## src/rtl/branch_resolve_queue_pkg.sv

```systemverilog
// Shared types and default sizing for the branch resolve queue.
// The queue holds predicted branches until they resolve in order.
package branch_resolve_queue_pkg;

  localparam int unsigned DEPTH_DEF = 8;
  localparam int unsigned PC_W_DEF  = 10;

  typedef enum logic [1:0] {
    ST_EMPTY,
    ST_ACTIVE,
    ST_FLUSH
  } brq_state_e;

  typedef struct packed {
    logic [PC_W_DEF-1:0] pc;
    logic                pred;
  } brq_entry_t;

endpackage

```

## src/rtl/branch_resolve_queue_fifo.sv

```systemverilog
// Circular entry store for the branch resolve queue.
// It holds the head and tail pointers and the occupancy count, and a flush empties it.
module brq_fifo
  import branch_resolve_queue_pkg::*;
#(
  parameter int unsigned DEPTH = DEPTH_DEF,
  parameter type entry_t = brq_entry_t
) (
  input  logic                   clock,
  input  logic                   reset,
  input  logic                   push,
  input  entry_t                 push_entry,
  input  logic                   pop,
  input  logic                   flush,
  output entry_t                 head_entry,
  output logic [$clog2(DEPTH):0] count
);

  localparam int unsigned AW = $clog2(DEPTH);
  localparam int unsigned CW = AW + 1;

  entry_t          mem [DEPTH];
  logic [AW-1:0]   head;
  logic [AW-1:0]   tail;

  always_ff @(posedge clock) begin
    if (push) begin
      mem[tail] <= push_entry;
    end
  end

  always_ff @(posedge clock) begin
    if (reset || flush) begin
      head  <= '0;
      tail  <= '0;
      count <= '0;
    end else begin
      if (push) begin
        tail <= tail + 1'b1;
      end
      if (pop) begin
        head <= head + 1'b1;
      end
      count <= count + CW'(push) - CW'(pop);
    end
  end

  assign head_entry = mem[head];

endmodule

```

## src/rtl/branch_resolve_queue.sv

```systemverilog
// In-order branch resolution queue: it trains the predictor on every resolve.
// On a mispredict it flushes every younger in-flight branch.
module branch_resolve_queue
  import branch_resolve_queue_pkg::*;
#(
  parameter int unsigned DEPTH = DEPTH_DEF,
  parameter int unsigned PC_W  = PC_W_DEF
) (
  input  logic                   clock,
  input  logic                   reset,
  input  logic                   alloc_valid,
  input  logic [PC_W-1:0]        alloc_pc,
  input  logic                   alloc_pred,
  output logic                   alloc_ready,
  input  logic                   resolve_valid,
  input  logic                   resolve_taken,
  output logic                   upd_valid,
  output logic [PC_W-1:0]        upd_pc,
  output logic                   upd_taken,
  output logic                   mispredict,
  output logic [$clog2(DEPTH):0] count,
  output logic [7:0]             mispred_cnt
);

  localparam int unsigned CW = $clog2(DEPTH) + 1;

  // Same layout as brq_entry_t, sized to this instance's PC width.
  typedef struct packed {
    logic [PC_W-1:0] pc;
    logic            pred;
  } entry_t;

  brq_state_e    state;
  brq_state_e    state_next;
  entry_t        head_entry;
  entry_t        alloc_entry;
  logic          can_resolve;
  logic          mis;
  logic          push;
  logic          pop;
  logic [CW-1:0] count_next;

  always_comb begin
    state_next  = state;
    alloc_ready = (state != ST_FLUSH) && (count < CW'(DEPTH));
    can_resolve = resolve_valid && (count != '0) && (state != ST_FLUSH);
    mis         = can_resolve && (resolve_taken != head_entry.pred);
    // A wrong-path allocation racing a mispredict must not survive the flush.
    push        = alloc_valid && alloc_ready && !mis;
    pop         = can_resolve && !mis;
    alloc_entry = '{pc: alloc_pc, pred: alloc_pred};
    count_next  = count + CW'(push) - CW'(pop);
    unique case (state)
      ST_FLUSH: state_next = ST_EMPTY;
      default: begin
        if (mis) begin
          state_next = ST_FLUSH;
        end else if (count_next == '0) begin
          state_next = ST_EMPTY;
        end else begin
          state_next = ST_ACTIVE;
        end
      end
    endcase
  end

  brq_fifo #(
    .DEPTH   (DEPTH),
    .entry_t (entry_t)
  ) u_fifo (
    .clock      (clock),
    .reset      (reset),
    .push       (push),
    .push_entry (alloc_entry),
    .pop        (pop),
    .flush      (mis),
    .head_entry (head_entry),
    .count      (count)
  );

  always_ff @(posedge clock) begin
    if (reset) begin
      state       <= ST_EMPTY;
      upd_valid   <= 1'b0;
      upd_pc      <= '0;
      upd_taken   <= 1'b0;
      mispredict  <= 1'b0;
      mispred_cnt <= '0;
    end else begin
      state      <= state_next;
      upd_valid  <= can_resolve;
      mispredict <= mis;
      if (can_resolve) begin
        upd_pc    <= head_entry.pc;
        upd_taken <= resolve_taken;
      end
      if (mis && (mispred_cnt != 8'hFF)) begin
        mispred_cnt <= mispred_cnt + 8'd1;
      end
    end
  end

endmodule

```

## config.mk

```make
export PLATFORM = ihp-sg13g2
export DESIGN_NAME = branch_resolve_queue
export DESIGN_NICKNAME = d
export VERILOG_FILES = /design/src/rtl/branch_resolve_queue_pkg.sv /design/src/rtl/branch_resolve_queue_fifo.sv /design/src/rtl/branch_resolve_queue.sv
export SDC_FILE = /design/constraint.sdc
export NUM_CORES = 1
export LEC_CHECK = 0
export BUFFER_PORTS_ARGS = -buffer_cell sg13g2_buf_2
export CELL_PAD_IN_SITES_DETAIL_PLACEMENT = 0
export CELL_PAD_IN_SITES_GLOBAL_PLACEMENT = 1
export CORE_ASPECT_RATIO = 0.8
export CORE_MARGIN = 22
export CORE_UTILIZATION = 46
export CTS_BUF_LIST = sg13g2_buf_8 sg13g2_buf_16
export DETAILED_ROUTE_END_ITERATION = 7
export MAX_ROUTING_LAYER = Metal4
export PLACE_DENSITY = 0.84
export RECOVER_POWER = 100
export SYNTH_ARGS = -nofsm -noshare
export SYNTH_HDL_FRONTEND = slang
export SYNTH_SLANG_ARGS = --single-unit
```

## constraint.sdc

```tcl
create_clock -name clock -period 1.5 [get_ports clock]
set_input_delay 0.15 -clock clock [delete_from_list [all_inputs] [get_ports clock]]
set_output_delay 0.15 -clock clock [all_outputs]
set_load 0.02 [all_outputs]
```

**Word level (Yosys, flattened, before mapping)**

Memories as Yosys holds them, arrays and structs flattened. A register that Yosys moved wholly into a read port is not among the register bits.
Cells that the tools add are included.

- Bits in read-only memories: 0
- Register bits after elaboration: 33
- Logic and storage cells: 41
- Input bits: 16
- Memories kept: 1
- Bits in writable memories: 88
- Bits in latches: 0

- Order comparisons: 1
- Shift-type cells: 0
- Div/mod/pow operators: 0
- Multiplexer cells: 6
- Reduce and logical (&&, ||, !) cells: 14
- Add/subtract/negate cells: 5
- $mul: 0
- Bitwise operators: 0
- Equal/unequal tests: 4

Memories:

| name | words | bits a word | rd ports | clocked after Yosys merged registers in | wr ports | line | RTL |
|---|---|---|---|---|---|---|---|
| u_fifo.mem | 8 | 11 | 1 | 1 | 1 | branch_resolve_queue_fifo.sv:22 | `entry_t mem [DEPTH];` |

Operators by type and width:

| cell | count |
|---|---|
| adder 8 x 1 -> 8 bit, second input constant | 1 |
| logical AND 1 bit | 8 |
| != test 8 bit, second input constant | 1 |
| adder 3 x 1 -> 3 bit, second input constant | 2 |
| two-way mux 3 bit | 2 |
| adder 4 x 1 -> 4 bit | 1 |
| logical NOT 4 bit | 1 |
| less-than comparator 4 bit, second input constant | 1 |
| nonzero test 4 bit | 1 |
| subtractor 4 x 1 -> 4 bit | 1 |
| two-way mux 1 bit | 3 |
| OR reduction 3 bit | 1 |
| equality test 2 bit, second input constant | 1 |
| two-way mux 2 bit | 1 |
| != test 2 bit, second input constant | 1 |
| OR reduction 2 bit | 1 |
| logical NOT 1 bit | 1 |
| logical OR 1 bit | 1 |
| != test 1 bit | 1 |

**Longest topological paths before layout**

Gate-level depths: netlist of the first run.

- Word-level depth: 11
- Gate-level depth with buffers: 10
- Mapped depth without buffers: 5

**Modules after synthesis**

Synthesis of the first run repeated with hierarchy kept, for this count alone.

- Cells, all modules: 408
- Area total of the unflattened synthesis: 10372.9 µm²

By module, submodules not included:

| module | area each (µm²) | sequential area each (µm²) | instances | cells each |
|---|---|---|---|---|
| brq_fifo | 8337.1 | 4947.9 | 1 | 288 |
| branch_resolve_queue | 2035.8 | 1126.7 | 1 | 120 |

**Least setup slack after synthesis of the first run**

Ideal clock, no wire load.

- Path kind: reg-to-reg
- From: register u_fifo.count[1]
- To: memory u_fifo.mem[0][10] in the netlist's numbering
- Path slack: 39 ps
- Path buffers: 4
- Cell stages (with the launch flop): 10
- Period minus slack after synthesis: 1461 ps
- Data arrival time: 1339 ps
- Path through: dfrbpq_1 > buf_8 > or4_1 > buf_4 > nand4_1 > mux2_1 > buf_8 > and4_1 > buf_2 > mux2_1

- Word-level cells in the longest chain between the ends: 8
- Elaborated cells between the ends (all ways): 11
- Classes of those cells: 1 x order compare; 2 x mux; 8 x reduce/logical

Ends and longest elaborated chain:

| what | line | RTL |
|---|---|---|
| start: declaration | branch_resolve_queue_fifo.sv:16 | `output logic [$clog2(DEPTH):0] count` |
| start signal: assignment | branch_resolve_queue_fifo.sv:44 | `count <= count + CW'(push) - CW'(pop);` |
| branches (longest 5 deep; another with less-than comparator 4 bit) | n/a |  |
| logical AND 1 bit (*) | branch_resolve_queue.sv:49 | `push = alloc_valid && alloc_ready && !mis;` |
| two-way mux 1 bit (*) | branch_resolve_queue_fifo.sv:27 | `if (push) begin` |
| two-way mux 1 bit (not written as such) (*) | branch_resolve_queue_fifo.sv:28 | `mem[tail] <= push_entry;` |
| end: declaration | branch_resolve_queue_fifo.sv:22 |  |

Mark *: on every way between the ends.

==> results of run 1 <==
[cells in the mapped netlist (all sizes together), types with 2 or more instances]
| master | count | area (um2) |
|---|---|---|
| a21oi | 8 | 72.58 |
| and2 | 4 | 36.29 |
| and4 | 4 | 58.06 |
| buf | 42 | 455.4 |
| dfrbpq | 124 | 6075 |
| inv | 7 | 38.10 |
| mux2 | 105 | 1907 |
| mux4 | 22 | 838.3 |
| nand2 | 5 | 36.29 |
| nand2b | 3 | 32.66 |
| nand3 | 6 | 54.43 |
| nand4 | 9 | 97.98 |
| nor2 | 41 | 297.6 |
| nor2b | 9 | 81.65 |
| nor3 | 20 | 181.4 |
| nor4 | 7 | 76.20 |
| o21ai | 4 | 36.29 |
| or3 | 3 | 38.10 |
| or4 | 2 | 29.03 |
| xnor2 | 5 | 72.58 |
| xor2 | 2 | 29.03 |
[logic make-up after synthesis]
kind of cell / share of synthesized area
muxes: 0.2599
DFF: 0.5751
and+or+nand+nor: 0.09773
buffers and inverters: 0.04672
AOI/OAI and AO/OA: 0.01031
xor gates and xnor gates: 0.009619
other: 0.0006870
[routing by layer]
metal   part of all wire  wire length (um)  global-route usage  up-vias
Metal2              0.56             10150              0.1696     1651
Metal3              0.42              7630              0.1039       40
Metal1                 -                 -                   -     2005
Metal4             0.013               231           0.0009537        0
Metal5                 0                 0                   -        -
[how the worst min path moves through the flow]
stage | end | slack, ns | startpoint | cells after the start
4_1_cts | upd_taken$_SDFFE_PP0P_ | 0.01 | resolve_taken | 3
2_1_floorplan | upd_taken$_SDFFE_PP0P_ | 0.27 | resolve_taken | 2
6_report | u_fifo.mem[2][3]$_DFFE_PP_ | 0.04 | alloc_pc[2] | 2
3_5_place_dp | upd_taken$_SDFFE_PP0P_ | 0.30 | upd_taken$_SDFFE_PP0P_ | 2
3_3_place_gp | upd_taken$_SDFFE_PP0P_ | 0.30 | upd_taken$_SDFFE_PP0P_ | 2
5_1_grt | u_fifo.mem[2][3]$_DFFE_PP_ | 0.02 | alloc_pc[2] | 2
[metrics by stage]
step / area (um2) / setup WS (ns) / TNS, ns / power, uW
after detailed placement: 11820 / -0.03832 / -0.2767 / 7625
after global placement: 11820 / -0.02584 / -0.03511 / 7568
after global routing: 13360 / -0.002028 / -0.002295 / 12420
final: 13360 / 0.02377 / 0 / 12000
after floorplan: 11460 / 0.03860 / 0 / 7173
after CTS: 13370 / 0.006231 / 0 / 12060
[layout make-up]
cell class,count,area [um2]
multi-input cells,260,3990
repair buffers,91,831.0
fillers,1101,8992
inverters,7,38.10
clock buffers,49,1504
clock inverters,4,21.77
flip-flops and latches,124,6076
tie cells,124,899.9
[what timing repair did]
| action | 4_1_cts | 5_1_grt |
|---|---|---|
| endpoints found under the setup margin | 26 | 48 |
| gates resized for setup | 2 | 3 |
| hold endpoints to repair | 3 | 0 |
| setup buffers | 0 | 3 |
| pin swaps | 0 | 1 |
| hold buffers | 1 | 0 |
[registers in the layout, indices dropped and copies added, names as in the netlist, named ones only]
signal	count
upd_pc	10
u_fifo.head	3
upd_taken	1
mispred_cnt	8
u_fifo.tail	3
u_fifo.mem	88
u_fifo.count	4
state	2
mispredict	1
upd_valid	1
[where the power goes]
group	total [uW]	internal, uW	switching, uW
registers	5890	5600	294
clock network	4400	3160	1240
logic	1710	977	731
==> results.md, run 1 <==
- The wire-length estimate of the detail-placed layout is 12770 um.
- The cell area after synthesis is 10560 um2.
- The top cell types in the final layout, fill and taps aside, are 124 x tiehi, 123 x dfrbpq_1, 103 x mux2_1.
- The tightest hold path in the finished design has a slack of 0.03764 ns.
- Leaving out fill and tap cells, the most frequent cell in the layout is tiehi.
- The first-pass detailed-route iteration total is 6.
- The floorplan step defined a die boundary enclosing 38320 um2.
- After synthesis the netlist holds a flip-flop and latch count of 124.
- The share of the clock period used by the worst path is 0.9842.
- After detailed placement, the design holds a cell count of 602.
- For this run, the number of Yosys warnings is 1.
- The region available for standard cell placement spans 22350 um2.
- The floorplan has 35 rows.
- The setup slack of the most critical reg-to-reg path is 0.02 ns.
- The number of max-fanout violations in the final report is 1.
- The global-route usage over all layers is 0.09271.
- The number of pins with negative max-slew slack in the final report is 0.
- The utilization after layout is 0.5977.
- The count of placed standard cells in the final layout, fillers left out is 659.
- By instance count, the cell type seen most on the critical path is mux2_2.
- The H-tree was split into 5 levels.
- Of all nets on the critical path, the largest fanout is 5.
- The slowest cell on the critical path is mux4_1.
- The kind of cell with the highest combined delay along the critical path is multiplexers.
- Together, buffers and inverters on the worst path number 2.
- The number of standard cells after synthesis is 434.
- By startpoint and endpoint, the worst setup path is classified as reg -> reg.
- The worst-case reg-to-reg path depth is 7.
- The share of final-layout standard cells stronger than drive strength 1 is 0.1305.
- At the pin with the least slew margin, the transition time is 0.3197 ns.
- The data arrival time of the critical path is 1.72 ns.
- The clock slew seen by the registers of the worst setup and hold paths is 0.02 ns.
- The number of max-cap violations is 0.
- For this run the aggregate overflow at the end of global routing stands at 0.
- The clock arrives with 0.006018 ns of skew.
- Based on the critical path, the design can be clocked at up to 0.6774 GHz.
- The unique cell type count in the Yosys netlist is 29.
- The checks that failed: max-fanout violations.
- The clock net in this run drives a total of 124 sinks.
- The pin count of the biggest net entering global routing is 17.
- After detailed routing, the average wire length per cell comes to 27.33 um.
- The signal on the critical path passes through mux4_1 -> mux2_2 -> mux2_2 -> buf_2 -> nand4_1 -> buf_1 -> mux2_1.
- The remaining antenna violation count is 0.
- The clock network latency to the later pin of the worst-skew pair is 0.37 ns.
- After detailed routing, the number of remaining DRC violations is 0.
- From synthesis to final layout, the design area changed by 26.49%.
- The well-tap cell count is 0.
- The number of top-level design ports is 42.
- At the end of routability-driven placement, the weighted congestion stood at 0.5718.
- TritonCTS built the clock tree.
- The critical path ends at u_fifo.mem[5][8]$_DFFE_PP_.
- Input and output buffers added on the ports amount to 41.
- The kind of end point of the critical path is a flip-flop.
- In this run, the number of DRC markers left after iteration 0 of detailed routing was 152.
- Measured along the y axis, the die boundary spans 179.5 um.
- The flip-flop cell with the highest count after synthesis is dfrbpq_1.
- The worst hold path belongs to the class in -> reg.
- Using the TritonRoute via totals, the vias-per-cell ratio works out to 5.608.
- The worst slew margin relative to its limit is 0.8725.
- Counting buffers and inverters, the worst setup path is 7 cells deep.
- The root buffer cell is buf_8.
- The number of global-route vias before repair is 4090.
- The required time at the worst-slack endpoint is 1.75 ns.
- The worst stage delay on the critical path is 0.23 ns.
- The final number of hold-violating endpoints is 0.
- After synthesis, the mean cell area works out to 24.34 um2.
- The wire length of the first global-routing pass is 28310 um.
- The run finished, with violations left.
- The number of CTS-inserted buffers is 49.
- The largest buffer count on any clock path is 3.
- The shortest period the worst path allows is 1.476 ns.
- The worst register-to-register path ends at u_fifo.mem[5][8]$_DFFE_PP_.
- The number of nets at the end of the flow is 673.
- The die is 213.4 um wide.
- The reported leakage power is 0.6585 uW.
- In this run the power density over the cells is 898.1 nW/um2.
- The number of failing setup endpoints in the final timing report is 0.
- The effective utilization at floorplan is 0.4726.
- The number of antenna violations at the first check in global routing is 0.
- The count of inserted antenna diode cells is 0.
- STA classifies the critical path startpoint as a flip-flop.
- The share of the yosys chip area belonging to registers is 0.5751.
- The largest voltage drop on the vdd net is 0.009432 V.
- The routed layout has 3696 vias.
- The total length of routed wires is 18010 um.
No activity file was read; power rests on OpenSTA's default activity.
==> run 2, diff against run 1 <==
- CORE_UTILIZATION: 46 -> 51
- PLACE_DENSITY: 0.84 -> default
- PLACE_DENSITY_LB_ADDON: default -> 0.1
- clock period: 1.5 -> 1.39 ns (I/O delays scaled with it)
==> run 2 against run 1 <==
The run ends with max-fanout violations, negative setup slack unresolved. Largest power group unchanged. First-iteration DRC count up 6.6%. Critical endpoint is now u_fifo.mem[7][3]$_DFFE_PP_. Critical path type unchanged. Maximum frequency up 0.56%. Clock-buffer cell count unchanged.
==> results.md, run 2 (same netlist as run 1, synthesis figures left out) <==
- The TritonCTS clock tree is built.
- The Metal2 routing resource usage after global routing is 0.1758 (+0.006140).
- The share of final-layout standard cells stronger than drive strength 1 is 0.1540 (+0.02346).
- The post-route cell area is 13730 um2 (+2.7%).
- The total length of routed wires was 18070 um (+0.32%).
- The Metal4 track utilization from global routing is 0.0003872 (-0.0005665).
- The largest voltage drop on the vdd net is 0.008084 V (-14%).
- The number of top-level design ports is 42 (unchanged).
- The remaining antenna violation count is 0 (unchanged).
- The number of antenna violations at the first check in global routing is 0 (unchanged).
- The Metal2 wire length came to 9341 um (-8.0%).
- The instance area at placement is 11920 um2 (+0.86%).
- The global-route usage over all layers is 0.1011 (+0.008391).
- The effective utilization at floorplan is 0.5266 (+0.05407).
- The number of max-cap violations was 0 (unchanged).
- The well-tap cell count was 0 (unchanged).
- The share of the clock period used by the worst path was 1.056 (+0.07200).
- The library cell used most frequently in the layout, excluding fill and tap cells, is tiehi.
- The worst setup path is captured at a flip-flop.
- The clock sink count is 124 (unchanged).
- The number of CTS-inserted buffers was 49 (unchanged).
- The critical path is of the reg -> reg type.
- The routed wire length on Metal3 came to 8512 um (+12%).
- The vertical die dimension is 172.7 um (-3.8%).
- The wire length of the first global-routing pass is 28940 um (+2.2%).
- The count of cells along the worst hold path is 2 (unchanged).
- The via count is 3802 (+2.9%).
- The number of max-fanout violations in the final report is 1 (unchanged).
- The per-cell routed wire length came to 26.50 um (-3.1%).
- The root buffer cell is buf_8.
- The slew at the pin closest to its max-slew limit came to 0.2963 ns (-0.02335 ns).
- The number of pins with negative max-slew slack in the final report came to 0 (unchanged).
- In the layout the commonest cells are 124 x tiehi, 121 x dfrbpq_1, 103 x mux2_1.
- The pin count of the biggest net entering global routing is 17 (unchanged).
- Counting stages on the worst path, the most repeated cell is mux2_2.
- The overall die area is 35390 um2 (-7.6%).
- The checks that failed: max-fanout violations, negative setup slack.
- The largest buffer count on any clock path is 3 (unchanged).
- The worst slew margin relative to its limit is 0.8818 (+0.009314).
- The wire length on Metal4 is 216 um (-6.5%).
- The number of DRC violations after detailed-routing iteration 0 is 162 (+6.6%).
- The number of nets at the end of the flow is 693 (+3.0%).
- The worst setup slack after placement is -0.1957 ns (-0.1574 ns).
- The number of global-route vias before repair is 4219 (+3.2%).
- The required time at the worst-slack endpoint is 1.63 ns (-0.12 ns).
- The global placer's final weighted congestion is 0.5792 (+1.3%).
- The highest-utilization routing layer at the global route stage is Metal2.
- The clock slew seen by the registers of the worst setup and hold paths is 0.02 ns (about the same).
- The total of buffers placed on input and output ports is 41 (unchanged).
- The run finished, with violations left.
- The global-route congestion overflow total is 0 (unchanged).
- The number of fillers in the final layout is 897 (-19%).
- The number of flip-flops in the largest register is 88 (unchanged).
- The row count is 33 (-5.7%).
- The maximum level of the CTS H-tree is 5 (unchanged).
- The die width is 204.9 um (-4.0%).
- The path class of the tightest hold or removal check is in -> reg.
- The critical path goes through mux4_1 -> mux2_2 -> mux2_2 -> buf_2 -> nand4_1 -> buf_4 -> buf_8 -> mux2_1.
- The via density per instance is 5.575 (-0.60%).
- The shortest period the worst path allows is 1.468 ns (-0.008177 ns).
- The worst-case reg-to-reg path depth is 8 (+1).
- The clock network latency to the later pin of the worst-skew pair is 0.37 ns (about the same).
- The final worst setup slack is -0.07805 ns (-0.1018 ns).
- The slowest cell on the critical path is mux4_1.
- The maximum net fanout on the critical path was 7 (+2).
- The placeable core region was 20060 um2 (-10%).
- From synthesis to final layout, the design area changed by 29.94%.
- Setup repair after global routing could not meet its margin everywhere.
- The half-perimeter wire length after placement came to 12950 um (+1.4%).
- The count of inserted antenna diode cells is 0 (unchanged).
- The worst stage delay on the critical path is 0.23 ns (about the same).
- The number of failing setup endpoints in the final timing report was 86 (+86).
- The power density of the placed cells was 947.5 nW/um2 (+5.5%).
- u_fifo.mem holds more flip-flops than any other register.
- The final number of hold-violating endpoints came to 0 (unchanged).
- The largest registers in the layout are u_fifo.mem: 88 flops, upd_pc: 10 flops, mispred_cnt: 8 flops.
- The detailed-route DRC error count is 0 (unchanged).
- The first-pass detailed-route iteration total came to 4 (-2).
- The startpoint type of the worst setup path is a flip-flop.
- The Metal3 usage in global routing is 0.1206 (+0.01672).
- The reported leakage power is 0.5015 uW (-24%).
- The maximum operating frequency is 0.6812 GHz (+0.56%).
- The data arrival time of the critical path is 1.71 ns (about the same).
- The worst setup skew after layout is 0.01634 ns (+0.01032 ns).
-- run 2: cell types whose count changed in the layout (fill, tap and decap cells not counted), moves of 3 or more --
cell           delta
dlygate4sd3_1     +5
buf_2             +4
inv_1             +3
buf_1             +4
buf_8             +7
-- run 2: where the power goes --
group / switching [uW] / total, uW / internal (uW)
combinational: 792 / 1890 / 1100
clock: 1350 / 4760 / 3420
sequential: 310 / 6350 / 6040
total: 2450 / 13000 / 10600
-- run 2: routing by layer --
layer   up-vias  share of wire
Metal5        -              0
Metal4        0          0.012
Metal3       44           0.47
Metal2     1712           0.52
Metal1     2046              -
-- run 2: final timing paths --
kind	startpoint	to	slack [ns]
min	alloc_pc[8]	u_fifo.mem[4][9]$_DFFE_PP_	0.02
max reg2reg	flip-flop	u_fifo.mem[7][3]$_DFFE_PP_	-0.08
max	flip-flop	u_fifo.mem[7][3]$_DFFE_PP_	-0.08
min reg2reg	upd_taken$_SDFFE_PP0P_	upd_taken$_SDFFE_PP0P_	0.30
-- run 2: cell type report --
| class | instances | area (um2) | area share |
|---|---|---|---|
| Sequential cell | 124 | 6080 | 0.4430 |
| Multi-Input combinational cell | 260 | 4023 | 0.2931 |
| Clock buffer | 49 | 1504 | 0.1096 |
| Timing Repair Buffer | 111 | 1143 | 0.08328 |
| Tie cell | 124 | 899.9 | 0.06557 |
| Clock inverter | 7 | 38.10 | 0.002776 |
| Inverter | 7 | 38.10 | 0.002776 |
-- run 2: through the flow --
stage          TNS (ns)  total power (uW)  utilization  cells  hold slack [ns]
2_1_floorplan    -1.384              7768            -    557           0.2625
3_3_place_gp     -8.488              8189       0.5945    612           0.2870
3_5_place_dp     -10.44              8243       0.5945    612           0.3012
4_1_cts          -1.597             13060       0.6797    673        0.0002291
5_1_grt          -7.357             13480       0.6843    682         0.002938
6_report         -3.294             13010       0.6843    682          0.02431
-- run 2: critical path, delay by kind of cell (launching register included) --
family | cells | cell delay, ns
buffers and inverters | 3 | 0.32
flip-flops | 1 | 0.21
multiplexers | 4 | 0.68
AND/OR/NAND/NOR | 1 | 0.14
-- run 2: timing repair --
action | 4_1_cts | 5_1_grt
resized for setup | 16 | 7
endpoints found under the setup margin | 113 | 107
hold buffers | 1 | 5
pin swaps | 0 | 3
setup buffers | 4 | 4
endpoints found under the hold margin | 3 | 14
==> run 3, diff against run 2 <==
- clock period: 1.39 -> 1.37 ns (I/O delays scaled with it)
==> run 3 against run 2 <==
The run still ends with max-fanout violations, negative setup slack unresolved. Sequential cell count stayed put. Clock power is 1% higher. Worst setup slack better by 0.0049 ns. Total power is 3.2% higher. Largest power group unchanged. Clock skew is 0.0093 ns lower. Die area stayed put. Clock-buffer cell count stayed put. Core utilization is 1.7 points higher. Sequential share of layout area is 1.0 points lower. Routed wire length is 1.8% higher. Register-to-register slack hardly changed. Combinational power is 14% higher. Critical path type unchanged.
==> results.md, run 3 (same netlist as run 1, synthesis figures left out) <==
- The global-route congestion overflow total was 0 (unchanged).
- The number of DRC violations after detailed-routing iteration 0 was 97 (-40%).
- The vertical die dimension came to 172.7 um (unchanged).
- The type of the worst min-delay path is in -> reg.
- The critical path start-end classification is reg -> reg.
- The share of final-layout standard cells stronger than drive strength 1 is 0.1854 (+0.03144).
- The run finished, with violations left.
- The clock network latency to the later pin of the worst-skew pair is 0.36 ns (about the same).
- The half-perimeter wire length after placement was 12970 um (+0.15%).
- STA classifies the critical path endpoint as a flip-flop.
- The post-route cell area is 14060 um2 (+2.4%).
- The share of the clock period used by the worst path is 1.053 (-0.002790).
- The clock sink count is 124 (unchanged).
- The well-tap cell count was 0 (unchanged).
- The startpoint type of the worst setup path is a flip-flop.
- The total length of routed wires was 18400 um (+1.8%).
- The number of antenna violations at the first check in global routing was 0 (unchanged).
- The largest voltage drop on the vdd net is 0.01172 V (+45%).
- The worst slew margin relative to its limit is 0.9046 (+0.02275).
- The power after layout is 13420 uW (+3.2%).
- The remaining antenna violation count is 0 (unchanged).
- The reported leakage power is 0.4936 uW (-1.6%).
- The number of CTS-inserted buffers was 49 (unchanged).
- The number of flip-flops in the largest register is 88 (unchanged).
- The number of max-cap violations is 0 (unchanged).
- The final number of hold-violating endpoints is 0 (unchanged).
- The slew at the pin closest to its max-slew limit is 0.2393 ns (-0.05705 ns).
- The effective utilization at floorplan is 0.5266 (unchanged).
- The data arrival time of the critical path is 1.68 ns (-0.03 ns).
- The number of failing setup endpoints in the final timing report is 97 (+13%).
- The TritonCTS clock tree is built.
- In the final layout, the registers with the most flip-flops are u_fifo.mem: 88 flops, upd_pc: 10 flops, mispred_cnt: 8 flops.
- The row count is 33 (unchanged).
- The pin count of the biggest net entering global routing is 17 (unchanged).
- The global-route usage over all layers is 0.1005 (-0.0006195).
- The number of nets at the end of the flow was 698 (+0.72%).
- The total of buffers placed on input and output ports is 41 (unchanged).
- The first-pass detailed-route iteration total is 4 (unchanged).
- The number of max-fanout violations in the final report came to 1 (unchanged).
- The clock slew seen by the registers of the worst setup and hold paths came to 0.02 ns (about the same).
- The per-cell routed wire length came to 26.87 um (+1.4%).
- The global placer's final weighted congestion is 0.5734 (-1.0%).
- The detailed-route DRC error count was 0 (unchanged).
- From synthesis to final layout, the design area changed by 33.10%.
- The final worst setup slack came to -0.07310 ns (+0.004946 ns).
- The required time at the worst-slack endpoint is 1.61 ns (-0.02 ns).
- The root buffer cell is buf_8.
- The die width is 204.9 um (unchanged).
- The power density of the placed cells was 954.8 nW/um2 (+0.77%).
- Setup repair after global routing could not meet its margin everywhere.
- The number of top-level design ports is 42 (unchanged).
- The worst setup skew after layout is 0.007015 ns (-0.009325 ns).
- The maximum operating frequency is 0.6930 GHz (+1.7%).
- The largest buffer count on any clock path is 3 (unchanged).
- The via density per instance is 5.550 (-0.44%).
- The maximum net fanout on the critical path came to 6 (-1).
- The maximum level of the CTS H-tree was 5 (unchanged).
- Leaving out fill and tap cells, the most frequent cell in the layout is tiehi.
- The final reports fail on max-fanout violations, negative setup slack.
- The overall die area came to 35390 um2 (unchanged).
- The number of global-route vias before repair came to 4135 (-2.0%).
- The wire length of the first global-routing pass is 28510 um (-1.5%).
- The placeable core region is 20060 um2 (unchanged).
- The number of pins with negative max-slew slack in the final report came to 0 (unchanged).
- The largest register by flop count is u_fifo.mem.
- The shortest period the worst path allows is 1.443 ns (-0.02495 ns).
- The instance area at placement came to 12010 um2 (+0.75%).
- The launch point of the worst hold path is alloc_pc[1].
- The via count is 3802 (unchanged).
- The count of inserted antenna diode cells is 0 (unchanged).
- Leaving out fill and tap cells, the most frequent cells in the layout are 124 x tiehi, 120 x dfrbpq_1, 103 x mux2_1.
[run 3: cell count changes in the layout (fill, tap and decap cells not counted), moves of 3 or more]
cell,change
buf_4,+4
buf_8,+3
nor2_1,-5
nor2_2,+5
nor3_1,-4
buf_16,+5
nor3_2,+4
dlygate4sd3_1,-3
[run 3: through the flow]
step | hold slack [ns] | instances | TNS, ns | setup slack (ns) | utilization
2_1_floorplan | 0.2605 | 557 | -2.592 | -0.07426 | -
3_3_place_gp | 0.3052 | 617 | -8.863 | -0.1486 | 0.5989
3_5_place_dp | 0.3013 | 617 | -11.62 | -0.2340 | 0.5989
4_1_cts | 0.003703 | 677 | -3.093 | -0.08107 | 0.6859
5_1_grt | 0.006023 | 685 | -10.91 | -0.1555 | 0.7010
6_report | 0.02306 | 685 | -3.806 | -0.07310 | 0.7010
[run 3: layer usage]
metal,up-vias,GRT usage,routed length (um)
Metal3,21,0.1188,8382
Metal5,-,-,0
Metal4,0,0,88
Metal2,1724,0.1766,9932
Metal1,2057,-,-
[run 3: path summary, 6_finish.rpt]
kind,slack [ns],cells past startpoint,end
worst max register to register,-0.07,7,u_fifo.mem[0][10]$_DFFE_PP_
worst max-delay path,-0.07,7,u_fifo.mem[0][10]$_DFFE_PP_
worst min register to register,0.31,2,upd_pc[6]$_SDFFE_PP0P_
worst min-delay path,0.02,2,u_fifo.mem[5][2]$_DFFE_PP_
[run 3: final cells by class]
cell class,count,area (um2)
sequential,124,6082
clock inverter,5,27.22
clock buffer,49,1504
timing repair buffer,116,1417
multi-input combinational,260,4091
tie,124,899.9
inverter,7,38.10
fill,843,5998
[run 3: power breakdown]
part,switching (uW),internal (uW),total (uW)
combinational,879,1280,2160
clock,1350,3460,4810
sequential,318,6130,6450
[run 3: timing repair]
action,4_1_cts,5_1_grt
pin swaps,3,13
setup buffers,4,9
endpoints found under the setup margin,106,116
gates resized for setup,21,35
hold buffers,2,1
endpoints found under the hold margin,1,2
[run 3: worst max-delay path: stages (launching register included)]
cell      delay [ns]
dfrbpq_2        0.21
mux4_1          0.23
mux2_2          0.15
mux2_2          0.19
buf_1           0.08
and4_2          0.21
buf_8           0.11
mux2_1          0.16
